==> src/rtl/pixel_fifo_pkg.sv <==
// pixel_fifo_pkg: shared types and constants for the pixel FIFO.
// Entry layout is {source, mode, proc_val, data}.
package pixel_fifo_pkg;

  localparam int DEFAULT_DW = 32;

  localparam logic [1:0] MODE_PASS  = 2'd0;
  localparam logic [1:0] MODE_SCALE = 2'd1;
  localparam logic [1:0] MODE_BLEND = 2'd2;
  localparam logic [1:0] MODE_MASK  = 2'd3;

  typedef struct packed {
    logic       source;
    logic [1:0] mode;
    logic [7:0] proc_val;
  } tag_t;

  typedef struct packed {
    logic                  source;
    logic [1:0]            mode;
    logic [7:0]            proc_val;
    logic [DEFAULT_DW-1:0] data;
  } entry_t;

endpackage

==> src/rtl/pixel_fifo_if.sv <==
// pixel_fifo_if: arbiter write strobe plus master-side head handshake.
// slave = FIFO view, master = arbiter/consumer view.
interface pixel_fifo_if #(
  parameter int DW = 32
);

  logic          slvx_data_valid;
  logic [DW-1:0] slvx_data;
  logic [1:0]    slvx_mode;
  logic [7:0]    slvx_proc_val;
  logic          data_source;
  logic          fifo_full;

  logic          mstr_valid;
  logic          mstr_ready;
  logic [DW-1:0] mstr_data;
  logic [1:0]    mstr_mode;
  logic [7:0]    mstr_proc_val;
  logic          mstr_source;

  modport slave (
    input  slvx_data_valid,
    input  slvx_data,
    input  slvx_mode,
    input  slvx_proc_val,
    input  data_source,
    output fifo_full,
    output mstr_valid,
    input  mstr_ready,
    output mstr_data,
    output mstr_mode,
    output mstr_proc_val,
    output mstr_source
  );

  modport master (
    output slvx_data_valid,
    output slvx_data,
    output slvx_mode,
    output slvx_proc_val,
    output data_source,
    input  fifo_full,
    input  mstr_valid,
    output mstr_ready,
    input  mstr_data,
    input  mstr_mode,
    input  mstr_proc_val,
    input  mstr_source
  );

endinterface

==> src/rtl/pixel_fifo_mem.sv <==
// pixel_fifo_mem: 1W/1R storage, async read, contents never reset.
// Read data follows raddr combinationally for fall-through heads.
module pixel_fifo_mem #(
  parameter int W     = 43,
  parameter int DEPTH = 16,
  parameter int AW    = $clog2(DEPTH)
) (
  input  logic          clk,
  input  logic          we,
  input  logic [AW-1:0] waddr,
  input  logic [W-1:0]  wdata,
  input  logic [AW-1:0] raddr,
  output logic [W-1:0]  rdata
);

  logic [W-1:0] mem [DEPTH];

  // write port, no reset on the array
  always_ff @(posedge clk) begin
    if (we) begin
      mem[waddr] <= wdata;
    end
  end

  assign rdata = mem[raddr];

endmodule

==> src/rtl/pixel_fifo.sv <==
// pixel_fifo: FWFT pixel FIFO with frame-complete pulse and overflow flag.
// Optional almost_full output under PIXEL_FIFO_ALMOST_FULL_EN.
module pixel_fifo
  import pixel_fifo_pkg::*;
#(
  parameter int DW    = DEFAULT_DW,
  parameter int DEPTH = 16
) (
  input  logic                   clk,
  input  logic                   rst_n,
  pixel_fifo_if.slave            bus,
  input  logic [15:0]            frame_len,
  output logic [$clog2(DEPTH):0] fifo_count,
  output logic                   mstr0_cmplt,
`ifdef PIXEL_FIFO_ALMOST_FULL_EN
  output logic                   almost_full,
`endif
  output logic                   overflow_err
);

  localparam int AW = $clog2(DEPTH);
  localparam int CW = AW + 1;
  localparam int TW = $bits(tag_t);
  localparam int EW = TW + DW;

  localparam logic [AW:0]   PTR_ONE = (AW+1)'(1);
  localparam logic [CW-1:0] CNT_ONE = CW'(1);
  localparam logic [CW-1:0] CNT_MAX = CW'(DEPTH);

  logic [AW:0]   wr_ptr;
  logic [AW:0]   rd_ptr;
  logic [CW-1:0] count;
  logic [15:0]   fcnt;
  logic          cmplt_q;
  logic          ovf_q;

  logic          full;
  logic          empty;
  logic          push;
  logic          pop;
  logic          drop;
  logic          frame_on;
  logic          frame_end;

  tag_t          wr_tag;
  tag_t          rd_tag;
  logic [DW-1:0] rd_data;
  logic [EW-1:0] wr_word;
  logic [EW-1:0] rd_word;

  assign full  = (count == CNT_MAX);
  assign empty = (count == '0);
  assign push  = bus.slvx_data_valid & ~full;
  assign drop  = bus.slvx_data_valid & full;
  assign pop   = ~empty & bus.mstr_ready;

  assign frame_on  = (frame_len != 16'd0);
  assign frame_end = pop & frame_on &
                     (fcnt == frame_len - 16'd1);

  assign wr_tag.source   = bus.data_source;
  assign wr_tag.mode     = bus.slvx_mode;
  assign wr_tag.proc_val = bus.slvx_proc_val;
  assign wr_word         = {wr_tag, bus.slvx_data};

  pixel_fifo_mem #(
    .W     (EW),
    .DEPTH (DEPTH),
    .AW    (AW)
  ) u_mem (
    .clk   (clk),
    .we    (push),
    .waddr (wr_ptr[AW-1:0]),
    .wdata (wr_word),
    .raddr (rd_ptr[AW-1:0]),
    .rdata (rd_word)
  );

  assign {rd_tag, rd_data} = rd_word;

  // pointers advance on accepted push/pop; extra MSB wraps freely
  always_ff @(posedge clk or negedge rst_n) begin
    if (!rst_n) begin
      wr_ptr <= '0;
      rd_ptr <= '0;
    end else begin
      if (push) wr_ptr <= wr_ptr + PTR_ONE;
      if (pop)  rd_ptr <= rd_ptr + PTR_ONE;
    end
  end

  // occupancy: push and pop together leave it unchanged
  always_ff @(posedge clk or negedge rst_n) begin
    if (!rst_n) begin
      count <= '0;
    end else begin
      unique case ({push, pop})
        2'b10:   count <= count + CNT_ONE;
        2'b01:   count <= count - CNT_ONE;
        default: count <= count;
      endcase
    end
  end

  // frame counter and one-cycle completion pulse
  always_ff @(posedge clk or negedge rst_n) begin
    if (!rst_n) begin
      fcnt    <= '0;
      cmplt_q <= 1'b0;
    end else begin
      cmplt_q <= frame_end;
      if (!frame_on) begin
        fcnt <= '0;
      end else if (frame_end) begin
        fcnt <= '0;
      end else if (pop) begin
        fcnt <= fcnt + 16'd1;
      end
    end
  end

  // sticky flag for any write dropped while full
  always_ff @(posedge clk or negedge rst_n) begin
    if (!rst_n) begin
      ovf_q <= 1'b0;
    end else if (drop) begin
      ovf_q <= 1'b1;
    end
  end

  assign bus.fifo_full     = full;
  assign bus.mstr_valid    = ~empty;
  assign bus.mstr_data     = empty ? '0 : rd_data;
  assign bus.mstr_mode     = empty ? '0 : rd_tag.mode;
  assign bus.mstr_proc_val = empty ? '0 : rd_tag.proc_val;
  assign bus.mstr_source   = empty ? 1'b0 : rd_tag.source;

  assign fifo_count   = count;
  assign mstr0_cmplt  = cmplt_q;
  assign overflow_err = ovf_q;

`ifdef PIXEL_FIFO_ALMOST_FULL_EN
  assign almost_full = (count >= CW'(DEPTH - 2));
`endif

endmodule

==> src/flat_wrapper.sv <==
// flat-port wrapper written by rule: the top's interface ports become plain ports
module pixel_fifo_flat import pixel_fifo_pkg::*;
#(
  parameter int DW    = DEFAULT_DW,
  parameter int DEPTH = 16
)
  (clk, rst_n, frame_len, fifo_count, mstr0_cmplt, overflow_err, bus_slvx_data_valid, bus_slvx_data, bus_slvx_mode, bus_slvx_proc_val, bus_data_source, bus_fifo_full, bus_mstr_valid, bus_mstr_ready, bus_mstr_data, bus_mstr_mode, bus_mstr_proc_val, bus_mstr_source);
  pixel_fifo_if #(.DW(DW)) bus_i ();
  input  logic clk;
  input  logic rst_n;
  input  logic [15:0] frame_len;
  output logic [$clog2(DEPTH):0] fifo_count;
  output logic mstr0_cmplt;
  output logic overflow_err;
  input wire logic [$bits(bus_i.slvx_data_valid)-1:0] bus_slvx_data_valid;
  input wire logic [$bits(bus_i.slvx_data)-1:0] bus_slvx_data;
  input wire logic [$bits(bus_i.slvx_mode)-1:0] bus_slvx_mode;
  input wire logic [$bits(bus_i.slvx_proc_val)-1:0] bus_slvx_proc_val;
  input wire logic [$bits(bus_i.data_source)-1:0] bus_data_source;
  output wire logic [$bits(bus_i.fifo_full)-1:0] bus_fifo_full;
  output wire logic [$bits(bus_i.mstr_valid)-1:0] bus_mstr_valid;
  input wire logic [$bits(bus_i.mstr_ready)-1:0] bus_mstr_ready;
  output wire logic [$bits(bus_i.mstr_data)-1:0] bus_mstr_data;
  output wire logic [$bits(bus_i.mstr_mode)-1:0] bus_mstr_mode;
  output wire logic [$bits(bus_i.mstr_proc_val)-1:0] bus_mstr_proc_val;
  output wire logic [$bits(bus_i.mstr_source)-1:0] bus_mstr_source;
  assign bus_i.slvx_data_valid = bus_slvx_data_valid;
  assign bus_i.slvx_data = bus_slvx_data;
  assign bus_i.slvx_mode = bus_slvx_mode;
  assign bus_i.slvx_proc_val = bus_slvx_proc_val;
  assign bus_i.data_source = bus_data_source;
  assign bus_fifo_full = bus_i.fifo_full;
  assign bus_mstr_valid = bus_i.mstr_valid;
  assign bus_i.mstr_ready = bus_mstr_ready;
  assign bus_mstr_data = bus_i.mstr_data;
  assign bus_mstr_mode = bus_i.mstr_mode;
  assign bus_mstr_proc_val = bus_i.mstr_proc_val;
  assign bus_mstr_source = bus_i.mstr_source;
  pixel_fifo #(.DW(DW), .DEPTH(DEPTH)) u_core (.clk(clk), .rst_n(rst_n), .bus(bus_i), .frame_len(frame_len), .fifo_count(fifo_count), .mstr0_cmplt(mstr0_cmplt), .overflow_err(overflow_err));
endmodule
==> config.mk <==
export PLATFORM = asap7
export DESIGN_NAME = pixel_fifo_flat
export DESIGN_NICKNAME = d
export VERILOG_FILES = /design/src/rtl/pixel_fifo_pkg.sv /design/src/rtl/pixel_fifo_if.sv /design/src/rtl/pixel_fifo_mem.sv /design/src/rtl/pixel_fifo.sv /design/src/flat_wrapper.sv
export SDC_FILE = /design/constraint.sdc
export NUM_CORES = 1
export LEC_CHECK = 0
export BUFFER_PORTS_ARGS = -buffer_cell BUFx2_ASAP7_75t_R
export CAP_MARGIN = 25
export CORE_AREA = 0.8 0.8 32.4 40.4
export CORNER = BC
export CTS_BUF_LIST = BUFx4_ASAP7_75t_R BUFx8_ASAP7_75t_R
export CTS_CLUSTER_DIAMETER = 20
export DETAILED_ROUTE_END_ITERATION = 7
export DIE_AREA = 0 0 33.2 41.2
export MAX_ROUTING_LAYER = M5
export PLACE_DENSITY = 0.68
export SLEW_MARGIN = 5
export SYNTH_ARGS = -nofsm -noshare
export SYNTH_HDL_FRONTEND = slang
export SYNTH_SLANG_ARGS = --single-unit
==> constraint.sdc <==
# times in ps, capacitances in fF
create_clock -name clk -period 305 [get_ports clk]
set_input_delay 61 -clock clk [delete_from_list [all_inputs] [get_ports clk]]
set_output_delay 61 -clock clk [all_outputs]
set_load 0.5 [all_outputs]
# [Word-level counts from Yosys, hierarchy flattened]
# Memories as Yosys holds them, arrays and structs flattened.
# Cells that the tools add are included.
[op_classes] add_sub_neg=6 eq_ne=5 mux=10 bitwise_logic=7 reduce_logical=3
[ops] cell="16-bit 2-to-1 mux" n=3
[ops] cell="32-bit 2-to-1 mux" n=1
[ops] cell="16-bit by 1-bit adder with 16-bit output, second input constant" n=1
[ops] cell="16-bit equality test" n=1
[ops] cell="16-bit nonzero test" n=1
[ops] cell="16-bit by 1-bit subtractor with 16-bit output, second input constant" n=1
[ops] cell="5-bit by 1-bit adder with 5-bit output, second input constant" n=3
[ops] cell="5-bit one-hot mux with 2 select lines" n=1
[ops] cell="8-bit 2-to-1 mux" n=1
[ops] cell="1-bit bitwise AND" n=5
[ops] cell="5-bit equality test, second input constant" n=1
[ops] cell="5-bit zero test" n=1
[ops] cell="5-bit by 1-bit subtractor with 5-bit output, second input constant" n=1
[ops] cell="1-bit 2-to-1 mux" n=3
[ops] cell="3-bit by 2-bit != test with 1-bit output, second input constant" n=1
[ops] cell="2-bit by 1-bit equality test with 1-bit output, second input constant" n=1
[ops] cell="2-bit equality test, second input constant" n=1
[ops] cell="2-bit 2-to-1 mux" n=1
[ops] cell="1-bit NOT" n=2
[ops] cell="2-bit nonzero test" n=1
[totals] register_bits=33 ram_bits=688 in_bits=63 out_inout_bits=52 elab_cells=38 n_memories=1
[mem_list] memory="u_core.u_mem.mem" depth=16 width=43 read_ports=1 rd_clocked_by_memory_dff=0 write_ports=1 line_no="pixel_fifo_mem.sv:16" source="logic [W-1:0] mem [DEPTH];"

# [Longest topological paths before layout]
# Gate-level depths: netlist of the first run.
[depth] word_depth=7 depth_mapped=10 ltp_nobuf=9

# [By module]
# A second synthesis of the first run with hierarchy kept.
[unflattened] cells_unflattened=3870 area_unflattened_um2=494.597
[modules_own_cells] module="pixel_fifo_mem" n_inst=1 cells_per_inst=3583 area_per_inst_um2=458.701 seq_area_each_um2=200.621
[modules_own_cells] module="pixel_fifo" n_inst=1 cells_per_inst=287 area_per_inst_um2=35.896 seq_area_each_um2=11.751

# [Worst setup path before layout of the first run]
# No wires, ideal clock.
[synth_timing] path_kind="reg-to-reg" from="reg u_core.count[3] (netlist: u_core.fifo_count[3])" to="reg u_core.count[3] (netlist: u_core.fifo_count[3])" setup_time_ps=14.7 t_arrival_ps=266.4 required_time_ps=290.3 slack_ps=23.9 path_stages_with_launch=11 n_path_buf=1 period_less_slack_ps=281.1 cell_sequence="DFFASRHQNx1 -> AND5x1 -> OR2x2 -> BUFx2 -> NOR2x1 -> FAx1 -> INVx1 -> FAx1 -> AOI21x1 -> AO22x1 -> XNOR2x2"
[synth_via] elab_chain_cells=5 word_cells_on_any_way=12 classes_between="add/sub (2); eq/ne (3); mux (1); bitwise (4); reduce/logical (2)"
[synth_rtl] item="start: declaration" line_no="pixel_fifo.sv:32" source="logic [CW-1:0] count;"
[synth_rtl] item="start signal: assignment" line_no="pixel_fifo.sv:98" source="2'b10: count <= count + CNT_ONE;"
[synth_rtl] item="start signal: assignment" line_no="pixel_fifo.sv:99" source="2'b01: count <= count - CNT_ONE;"
[synth_rtl] item="start signal: assignment" line_no="pixel_fifo.sv:100" source="default: count <= count;"
[synth_rtl] item="5-bit equality test / 5-bit zero test (equally long branches)" line_no="pixel_fifo.sv:51, pixel_fifo.sv:52"
[synth_rtl] item="1-bit NOT (on tied branches)" line_no="pixel_fifo.sv:53, pixel_fifo.sv:55"
[synth_rtl] item="1-bit bitwise AND (on tied branches)" line_no="pixel_fifo.sv:53, pixel_fifo.sv:55"
[synth_rtl] item="2-bit by 1-bit equality test with 1-bit output / 2-bit equality test (equally long branches)" line_no="pixel_fifo.sv:97" source="unique case ({push, pop})"
[synth_rtl] item="5-bit one-hot mux with 2 select lines / 2-bit nonzero test (equally long branches)"
# Parallel ways exist; a longest one is shown, timed or not.
# A chain may end at the register's enable or synchronous reset.

# [Final worst setup path of the first run]
[layout_timing] from="reg u_core.rd_ptr[1]" to="out bus_mstr_data[19]"
[layout_via] elab_chain_cells=2
[layout_rtl] item="start: declaration" line_no="pixel_fifo.sv:31" source="logic [AW:0] rd_ptr;"
[layout_rtl] item="start signal: assignment" line_no="pixel_fifo.sv:88" source="if (pop) rd_ptr <= rd_ptr + PTR_ONE;"
[layout_rtl] item="memory 16 x 43 bit"
[layout_rtl] item="32-bit 2-to-1 mux" line_no="pixel_fifo.sv:133" source="assign bus.mstr_data = empty ? '0 : rd_data;"
[layout_rtl] item="end: declaration" line_no="flat_wrapper.sv:23" source="output wire logic [$bits(bus_i.mstr_data)-1:0] bus_mstr_data;"
# Every way passes these cells.

==> results of run 1 <==
[where the power goes]
group / internal (µW) / total (µW) / leakage [µW] / switching, µW
combinational: 6270 / 10900 / 0.214 / 4580
clock: 1730 / 3040 / 0.0184 / 1310
sequential: 7000 / 8450 / 0.108 / 1460
total: 15000 / 22300 / 0.340 / 7340
[metrics by stage]
step / power [µW] / instance area [µm²] / util [%]
2_1_floorplan: 16940 / 495.2 / -
3_3_place_gp: 18260 / 504.0 / 40.48
3_5_place_dp: 18320 / 504.0 / 40.48
4_1_cts: 22230 / 541.6 / 43.49
5_1_grt: 23060 / 543.9 / 43.68
6_report: 22350 / 543.9 / 43.68
[metal layers]
metal  global-route usage [%]  part of all wire, %
M2                      22.79                   39
M3                      19.96                   49
M4                      2.155                  9.3
M5                      1.758                  1.8
M6                          -                    0
M7                          -                    0
[synth_stat cells (16+ instances only)]
| cell | count |
|---|---|
| NAND2x1 | 485 |
| INVx1 | 364 |
| OA211x2 | 344 |
| DFFHQNx1 | 688 |
| OR4x1 | 16 |
| NOR2x1 | 522 |
| OA21x2 | 178 |
| XNOR2x2 | 29 |
| BUFx2 | 351 |
| AND3x1 | 135 |
| DFFASRHQNx1 | 31 |
| OR3x1 | 188 |
| AO21x1 | 564 |
[state kept, by name, summed over array words and instances, names as in the netlist]
name	flops
u_core.overflow_err	1
u_core.rd_ptr	4
u_core.u_mem.mem	688
u_core.fifo_count	5
u_core.wr_ptr	4
u_core.fcnt	16
u_core.mstr0_cmplt	1
[critical path: stages, from the launching register on]
cell and delay [ps]:
DFFASRHQNx1 51, BUFx6f 20, BUFx3 23, OA211x2 47, OR3x1 21, AND3x1 14, OA21x2 17, BUFx2 13
[worst paths after layout]
kind                                   startpoint                       to  slack (ps)  cells past startpoint
hold / removal                              rst_n          u_core.fcnt[15]          11                      2
setup / recovery                 u_core.rd_ptr[1]        bus_mstr_data[19]         -52                      7
max in group asynchronous                   rst_n         u_core.rd_ptr[3]         255                      2
setup reg to reg             u_core.fifo_count[3]  u_core.u_mem.mem[11][0]          13                      8
min in group clk              bus_slvx_data_valid      u_core.overflow_err          14                      3
hold reg to reg            u_core.u_mem.mem[1][7]   u_core.u_mem.mem[1][7]          45                      2
[final cells by class]
cell class	instances	area, µm²	share of cell area (%)
Sequential cell	719	212.4	39.05
Inverter	365	16.05	2.951
Clock buffer	126	20.59	3.785
Tap cell	366	10.67	1.962
Multi-Input combinational cell	2539	240.8	44.27
Clock inverter	15	1.094	0.2011
Timing Repair Buffer	317	40.97	7.533
Tie cell	31	1.356	0.2493
[what timing repair did]
action                                  CTS  global route
setup buffers                            20             3
cloned                                   41            10
hold buffers                              2             0
hold endpoints to repair                  5             0
pin swaps                                54            30
gates resized for setup                 181            29
endpoints found under the setup margin   43            43
[cell families after synthesis]
family	synth area share, %
simple gates	24.97
fa+ha+maj	0.08266
other cells	0.008856
flops	43.00
buf+inv	8.528
compound gates	22.11
xor+xnor	1.305
==> metrics.cfg, run 1 <==
[layout]
mostFrequentLayoutCells = DFFHQNx1 (688), AO21x1 (564), NOR2x1 (521)
nNetsFinal = 4123
instances_no_fill = 4478
area_delta_synth_final_pct = 10.12
fillers = 5948
n_antenna_cell = 0
final_common_cell = DFFHQNx1
drive_gt1_share_pct = 26.46

[detailed_routing]
routed_wirelength_um = 11310
ant_nets = 0
wl_per_cell_um = 2.527
dr.pass1.iters = 4
wl_m3_um = 5592
wl_m2_um = 4462
dr_wl_m4_um = 1053
vias = 33967
via_per_inst = 7.585
drc = 0
dr.first_iter.drc_count = 821

[timing]
hold_viol_final = 0
finalMaxSlewViolations = 0
relSlewSlack_pct = 56.98
setup_slack_ps = -52.09
report.final.setup_viol = 43
tns_ps = -1942
tightest_slew_ps = 137.7
min_period_ps = 357.1
rsz0062_at_grt = yes
skew_ps = 5.233
max_freq_mhz = 2800
fin_crit_sh_pct = 117.1
timing.hold.ws_ps = 10.83

[logic_synthesis]
syn_area_um2 = 493.9
yosysTopAreaCell = DFFHQNx1
synth_top_cell_area_share_pct = 40.62
syn_avg_cell_area_um2 = 0.1241
netlist_instances = 3980
ys_warn_count = 1
synth.distinct_cells = 33
synthFlopType = DFFHQNx1
async_reset_ff_share_pct = 4.312
synth_area_leaders = DFFHQNx1 (41%), AO21x1 (10%), NOR2x1 (9.2%)
ys_seq_elements = 719
seq_area_frac_synth_pct = 43.00

[floorplanning]
ioPinCount = 115
coreArea_um2 = 1245
die_x_um = 33.20
die_h_um = 41.20
start_util_pct = 39.66
num_rows = 146
dieArea_um2 = 1368

[outcome]
status = finished with violations
violations = setup timing

[clock_network]
cts_root_buffer = BUFx8
clk_pin_slew_ps = 12
clock_latency_ps = 73
clk_path_buf_depth = 3
numCtsBuffers = 85
clock-sinks = 719
cts-htree-levels = 3
tritoncts = done

[power]
p_leak_uw = 0.3404
pwr_density_cell_nw_per_um2 = 41080
ir_worst_vdd_mv = 12.95

[critical_path]
critPathKind = reg -> out
worst_setup_path_end_kind = primary output
crit_required_ps = 244
cp-start-kind = flop
cp.arrival_ps = 296
crit_path_max_fanout = 32

[min_path]
hp-class = in -> async

[placement]
pre_cts_ws_ps = 10.25
dp_hpwl_um = 6426
placed_cells = 4263
place_congestion = 0.5892
port_buffers = 114

[run]
cap_violations = 0

[grt]
grt_pass1_wl_um = 16770
grt_overflow_total = 0
grt_pass1_vias = 29895
grtUsageTotal_pct = 12.51
grt_max_degree = 88

No activity file was read; power rests on OpenSTA's default activity.
==> inputs of run 2 (changes only) <==
--- a/config.mk
+++ b/config.mk
@@ -7,12 +7,12 @@
 export LEC_CHECK = 0
 export BUFFER_PORTS_ARGS = -buffer_cell BUFx2_ASAP7_75t_R
 export CAP_MARGIN = 25
-export CORE_AREA = 0.8 0.8 32.4 40.4
+export CORE_AREA = 0.8 0.8 33 39.6
 export CORNER = BC
-export CTS_BUF_LIST = BUFx4_ASAP7_75t_R BUFx8_ASAP7_75t_R
+export CTS_BUF_LIST = BUFx2_ASAP7_75t_R BUFx4_ASAP7_75t_R BUFx8_ASAP7_75t_R
 export CTS_CLUSTER_DIAMETER = 20
 export DETAILED_ROUTE_END_ITERATION = 7
-export DIE_AREA = 0 0 33.2 41.2
+export DIE_AREA = 0 0 33.8 40.4
 export MAX_ROUTING_LAYER = M5
 export PLACE_DENSITY = 0.68
 export SLEW_MARGIN = 5
==> run 2 against run 1 <==
The flow still finishes with violations (setup timing). Worst setup slack got worse by 4.7 ps. Via count rose by 0.34%. Global-route usage barely moved. Total power fell by 1.3%. Final cell count fell by 0.51%.
==> metrics.cfg, run 2 (synthesis gave the netlist of run 1 again) <==
[detailed_routing]
routed_wirelength_um = 11280  ; was 11310 µm
dr.first_iter.drc_count = 654  ; was 821
dr.pass1.iters = 4  ; unchanged
vias = 34083  ; was 33967
ant_nets = 0  ; unchanged
via_per_inst = 7.651  ; was 7.585
wl_per_cell_um = 2.531  ; was 2.527 µm
drc = 0  ; unchanged

[critical_path]
r2r_start = u_core.fifo_count[3]  ; unchanged
cp-start-kind = flop  ; unchanged
reg2reg_depth = 8  ; unchanged
critPathKind = reg -> out  ; unchanged
worstReg2RegEnd = u_core.u_mem.mem[9][0]  ; was u_core.u_mem.mem[11][0]
r2r_setup_slack_ps = 13  ; about the same
cp.arrival_ps = 301  ; was 296 ps
worst_setup_path_end_kind = primary output  ; unchanged
crit_path_max_fanout = 55  ; was 32
crit_required_ps = 244  ; about the same

[power]
p_leak_uw = 0.3350  ; was 0.3404 µW
pwr_density_cell_nw_per_um2 = 40940  ; was 41080 nW/µm²
swShare_pct = 32.97  ; was 32.84%
cell_internal_pwr_uw = 14780  ; was 15010 µW
share_comb_of_total_power_pct = 48.2  ; was 48.6%
ir_worst_vdd_mv = 14.24  ; was 12.95 mV
clkPwrFrac_pct = 13.5  ; was 13.6%
seq_power_share_pct = 38.3  ; was 37.8%
power_switching_uw = 7270  ; was 7337 µW

[floorplanning]
ioPinCount = 115  ; unchanged
coreArea_um2 = 1243  ; was 1245 µm²
num_rows = 143  ; was 146
die_h_um = 40.40  ; was 41.20 µm
dieArea_um2 = 1366  ; was 1368 µm²
start_util_pct = 39.75  ; was 39.66%
die_x_um = 33.80  ; was 33.20 µm

[timing]
min_period_ps = 361.8  ; was 357.1 ps
skew_ps = 6.791  ; was 5.233 ps
fin_crit_sh_pct = 118.6  ; was 117.1%
setup_slack_ps = -56.77  ; was -52.09 ps
relSlewSlack_pct = 58.47  ; was 56.98%
finalMaxSlewViolations = 0  ; unchanged
hold_viol_final = 0  ; unchanged
tns_ps = -2061  ; was -1942 ps
max_freq_mhz = 2764  ; was 2800 MHz
tightest_slew_ps = 132.9  ; was 137.7 ps
rsz0062_at_grt = yes  ; unchanged
report.final.setup_viol = 43  ; unchanged

[layout]
finalInstanceArea_um2 = 538.6  ; was 543.9 µm²
nNetsFinal = 4105  ; was 4123
n_antenna_cell = 0  ; unchanged
largest_reg_flops = 688  ; unchanged
instances_no_fill = 4455  ; was 4478
final_common_cell = DFFHQNx1  ; unchanged
drive_gt1_share_pct = 25.90  ; was 26.46%
utilization_pct = 43.35  ; was 43.68%
area_delta_synth_final_pct = 9.060  ; was 10.12%
regMostFlops = u_core.u_mem.mem  ; unchanged
mostFrequentLayoutCells = DFFHQNx1 (688), AO21x1 (564), NOR2x1 (521)  ; unchanged

[outcome]
status = finished with violations  ; unchanged
violations = setup timing  ; unchanged

[clock_network]
clk_pin_slew_ps = 13  ; was 12 ps
clk_path_buf_depth = 3  ; unchanged
clock_latency_ps = 74  ; was 73 ps
clock-sinks = 719  ; unchanged
tritoncts = done  ; unchanged
cts-htree-levels = 3  ; unchanged
cts_root_buffer = BUFx8  ; unchanged
numCtsBuffers = 84  ; was 85

[grt]
grt_pass1_wl_um = 16710  ; was 16770 µm
grtUsageTotal_pct = 12.48  ; was 12.51%
grt_pass1_vias = 29904  ; was 29895
grt_max_degree = 88  ; unchanged
grt_overflow_total = 0  ; unchanged

[placement]
dp_hpwl_um = 6413  ; was 6426 µm
placed_cells = 4253  ; was 4263
port_buffers = 114  ; unchanged
place_congestion = 0.5752  ; was 0.5892
place_area_um2 = 503.2  ; was 504.0 µm²

[run]
cap_violations = 0  ; unchanged

[min_path]
hp-class = in -> async  ; unchanged

-- run 2: cell count changes in the layout (fill, tap and decap cells not counted), moves of 3 or more --
| cell | change |
|---|---|
| BUFx12f | -3 |
| BUFx6f | -20 |
| NAND2x1 | +10 |
| BUFx3 | +26 |
| BUFx10 | +3 |
| BUFx8 | -4 |
| NAND2x2 | -10 |
| BUFx4f | -8 |
| BUFx2 | +14 |
| BUFx4 | -21 |
-- run 2: timing repair --
action                                 4_1_cts  5_1_grt
pin swaps                                   10       22
setup endpoints to repair                   43       43
hold buffers                                 2        0
setup buffers                               19        2
endpoints found under the hold margin        8        0
gates resized for setup                    122       39
cloned                                      23       14
-- run 2: worst max-delay path by stage --
stage | from | to | cells past startpoint
after detailed placement | bus_slvx_data_valid | u_core.u_mem.mem[11][9] | 9
final | u_core.rd_ptr[1] | bus_mstr_data[2] | 8
after global routing | u_core.rd_ptr[1] | bus_mstr_data[7] | 8
after floorplan | u_core.fifo_count[3] | u_core.fifo_count[3] | 10
after CTS | u_core.rd_ptr[0] | bus_mstr_data[2] | 9
after global placement | u_core.rd_ptr[1] | bus_mstr_data[2] | 6
-- run 2: through the flow --
stage / worst slack, ps / power [µW] / hold WS (ps)
finish: -56.77 / 22050 / 8.955
global route: -62.38 / 22760 / 6.071
CTS: -55.28 / 21870 / 4.359
detailed placement: 15.11 / 18290 / 44.16
global placement: 11.56 / 18250 / 44.24
floorplan: 23.92 / 16940 / 43.36
-- run 2: power groups by stage --
stage               Combinational [µW]  Clock (µW)  Sequential [µW]
finish                           10600        2970             8450
global route                     11100        3100             8560
CTS                              10400        2980             8450
detailed placement                9740           0             8550
global placement                  9710           0             8550
floorplan                         8520           0             8420
-- run 2: cell type report --
cell class | instances | area (µm²)
sequential | 719 | 212.4
clock inverter | 15 | 1.123
tie | 31 | 1.356
fill | 5978 | 704.0
inverter | 365 | 16.04
timing repair buffer | 300 | 37.16
clock buffer | 128 | 19.95
multi-input combinational | 2539 | 240.2
tap | 358 | 10.44
-- run 2: worst max-delay path, stage by stage (launching register included) --
cell and delay [ps]:
DFFASRHQNx1 42, BUFx6f 18, INVx3 10, BUFx10 21, OA211x2 47, OR3x1 21, AND3x1 12, OA21x2 19
BUFx2 15
-- run 2: routing by layer --
metal | vias to the layer above | wire [µm] | track usage, %
M7 | - | 0 | -
M6 | 0 | 0 | -
M5 | 0 | 223 | 1.873
M4 | 174 | 1060 | 2.055
M3 | 1716 | 5341 | 19.12
M2 | 18984 | 4651 | 23.70
M1 | 13209 | - | -
==> inputs of run 3 (changes only) <==
--- a/config.mk
+++ b/config.mk
@@ -7,14 +7,15 @@
 export LEC_CHECK = 0
 export BUFFER_PORTS_ARGS = -buffer_cell BUFx2_ASAP7_75t_R
 export CAP_MARGIN = 25
-export CORE_AREA = 0.8 0.8 33 39.6
+export CORE_AREA = 0.8 0.8 27.1 32.6
 export CORNER = BC
 export CTS_BUF_LIST = BUFx2_ASAP7_75t_R BUFx4_ASAP7_75t_R BUFx8_ASAP7_75t_R
 export CTS_CLUSTER_DIAMETER = 20
 export DETAILED_ROUTE_END_ITERATION = 7
-export DIE_AREA = 0 0 33.8 40.4
+export DIE_AREA = 0 0 27.9 33.4
+export GPL_ROUTABILITY_DRIVEN = 0
 export MAX_ROUTING_LAYER = M5
-export PLACE_DENSITY = 0.68
+export PLACE_DENSITY = 0.9
 export SLEW_MARGIN = 5
 export SYNTH_ARGS = -nofsm -noshare
 export SYNTH_HDL_FRONTEND = slang
==> constraint.sdc (replaced) <==
# times in ps, capacitances in fF
create_clock -name clk -period 305 [get_ports clk]
set_input_delay 61 -clock clk [delete_from_list [all_inputs] [get_ports clk]]
set_output_delay 61 -clock clk [all_outputs]
set_load 2 [all_outputs]
==> run 3 against run 2 <==
The run still ends with setup timing unresolved. First-iteration DRC count rose by 28%. Critical path depth increased by 2. Clock-buffer cell count decreased by 6. Worst setup slack improved by 0.82 ps. Maximum frequency rose by 0.23%. Clock skew decreased by 1.4 ps. Sequential power grew 0.6%. Critical path type unchanged.
==> metrics.cfg, run 3 (synthesis gave the netlist of run 1 again) <==
[outcome]
status = finished with violations  ; unchanged
violations = setup timing  ; unchanged

[layout]
regMostFlops = u_core.u_mem.mem  ; unchanged
n_antenna_cell = 0  ; unchanged
drive_gt1_share_pct = 26.44  ; was 25.90%
nNetsFinal = 4109  ; was 4105
largest_reg_flops = 688  ; unchanged
instances_no_fill = 4393  ; was 4455
final_common_cell = DFFHQNx1  ; unchanged
area_delta_synth_final_pct = 9.334  ; was 9.060%
mostFrequentLayoutCells = DFFHQNx1 (688), AO21x1 (564), NOR2x1 (521)  ; unchanged

[timing]
rsz0062_at_grt = yes  ; unchanged
tns_ps = -2264  ; was -2061 ps
min_period_ps = 360.9  ; was 361.8 ps
fin_crit_sh_pct = 118.3  ; was 118.6%
skew_ps = 5.404  ; was 6.791 ps
relSlewSlack_pct = 7.139  ; was 58.47%
hold_viol_final = 0  ; unchanged
finalMaxSlewViolations = 0  ; unchanged
max_freq_mhz = 2770  ; was 2764 MHz
setup_slack_ps = -55.95  ; was -56.77 ps
report.final.setup_viol = 57  ; was 43
tightest_slew_ps = 297.2  ; was 132.9 ps

[critical_path]
worst_setup_path_end_kind = primary output  ; unchanged
cp.arrival_ps = 300  ; was 301 ps
crit_start = u_core.rd_ptr[0]  ; was u_core.rd_ptr[1]
crit_required_ps = 244  ; about the same
crit_path_max_fanout = 16  ; was 55
r2r_start = u_core.fifo_count[2]  ; was u_core.fifo_count[3]
critPathKind = reg -> out  ; unchanged
cp-start-kind = flop  ; unchanged

[power]
cell_internal_pwr_uw = 14850  ; was 14780 µW
clkPwrFrac_pct = 12.5  ; was 13.5%
p_leak_uw = 0.3390  ; was 0.3350 µW
power_switching_uw = 7561  ; was 7270 µW
share_comb_of_total_power_pct = 49.6  ; was 48.2%
pwr_density_cell_nw_per_um2 = 41500  ; was 40940 nW/µm²
seq_power_share_pct = 37.9  ; was 38.3%
ir_worst_vdd_mv = 12.96  ; was 14.24 mV
swShare_pct = 33.74  ; was 32.97%
total_power_uw = 22410  ; was 22050 µW

[detailed_routing]
dr.pass1.iters = 4  ; unchanged
via_per_inst = 7.975  ; was 7.651
dr.first_iter.drc_count = 834  ; was 654
wl_per_cell_um = 2.497  ; was 2.531 µm
ant_nets = 0  ; unchanged
drc = 0  ; unchanged
routed_wirelength_um = 10970  ; was 11280 µm
vias = 35032  ; was 34083

[placement]
port_buffers = 114  ; unchanged
placed_cells = 4178  ; was 4253
pre_cts_ws_ps = 17.11  ; was 15.11 ps
dp_hpwl_um = 5886  ; was 6413 µm

[clock_network]
cts-htree-levels = 3  ; unchanged
numCtsBuffers = 78  ; was 84
cts_root_buffer = BUFx8  ; unchanged
clock_latency_ps = 71  ; was 74 ps
clk_path_buf_depth = 3  ; unchanged
tritoncts = done  ; unchanged
clk_pin_slew_ps = 13  ; about the same
clock-sinks = 719  ; unchanged

[floorplanning]
dieArea_um2 = 931.9  ; was 1366 µm²
num_rows = 117  ; was 143
die_h_um = 33.40  ; was 40.40 µm
die_x_um = 27.90  ; was 33.80 µm
coreArea_um2 = 829.0  ; was 1243 µm²
ioPinCount = 115  ; unchanged
start_util_pct = 59.57  ; was 39.75%

[grt]
grtUsageTotal_pct = 17.65  ; was 12.48%
grt_max_degree = 87  ; was 88
grt_overflow_total = 0  ; unchanged
grt_pass1_wl_um = 16340  ; was 16710 µm
grt_pass1_vias = 31248  ; was 29904

[run]
cap_violations = 0  ; unchanged

[min_path]
hp-class = in -> async  ; unchanged

-- run 3: cell count changes in the layout (fill, tap and decap cells not counted), sizes merged --
cell  change
BUF       +4
INV       -1
-- run 3: final timing paths --
check / to / slack (ps) / cells past startpoint
max in group asynchronous: u_core.wr_ptr[1] / 268 / 1
min in group clk: u_core.overflow_err / 16 / 3
worst max register to register: u_core.u_mem.mem[12][20] / -24 / 8
worst min-delay path: u_core.fcnt[12] / 7 / 1
worst max-delay path: bus_mstr_proc_val[5] / -56 / 10
worst min register to register: u_core.u_mem.mem[1][17] / 45 / 2
-- run 3: layer usage --
layer | routed length [µm] | vias to the layer above | track usage, % | part of all wire [%]
M1 | - | 13216 | - | -
M2 | 3548 | 18860 | 31.31 | 32
M3 | 5573 | 2703 | 28.86 | 51
M4 | 1526 | 253 | 2.666 | 14
M5 | 321 | 0 | 2.962 | 2.9
M6 | 0 | 0 | - | 0
M7 | 0 | - | - | 0
-- run 3: metrics by stage --
| step | area, µm² | hold WS (ps) | util [%] |
|---|---|---|---|
| floorplan | 495.2 | 43.36 | - |
| global placement | 501.4 | 44.22 | 60.48 |
| detailed placement | 501.4 | 44.59 | 60.48 |
| CTS | 534.4 | 2.864 | 64.45 |
| global route | 540.0 | 4.894 | 65.13 |
| finish | 540.0 | 6.555 | 65.13 |
-- run 3: worst max-delay path: stages (launching register included) --
cell	delay (ps)
DFFASRHQNx1	43
BUFx6f	19
BUFx12f	15
BUFx12f	17
BUFx12f	17
NAND2x1	7
OA211x2	28
OR3x1	21
AND3x1	14
OA21x2	17
BUFx3	14
-- run 3: final cells by class --
cell class	instances	area (µm²)
well taps	293	8.544
tie cells	31	1.356
inverters	365	16.07
clock inverters	14	0.9040
clock buffers	122	18.62
fillers	3604	289.0
flip-flops and latches	719	212.4
multi-input cells	2539	241.3
repair buffers	310	40.82
-- run 3: power groups by stage --
stage	Clock (µW)	Combinational [µW]	Sequential, µW
after global placement	0	9720	8540
after floorplan	0	8690	8420
final	2800	11100	8500
after detailed placement	0	9830	8560
after global routing	2900	11500	8590
after CTS	2790	10700	8470
-- run 3: timing repair --
action	CTS	global route
hold endpoints to repair	1	0
hold buffers	1	0
pin swaps	37	56
endpoints found under the setup margin	44	44
setup buffers	18	11
cloned	34	17
gates resized for setup	140	65
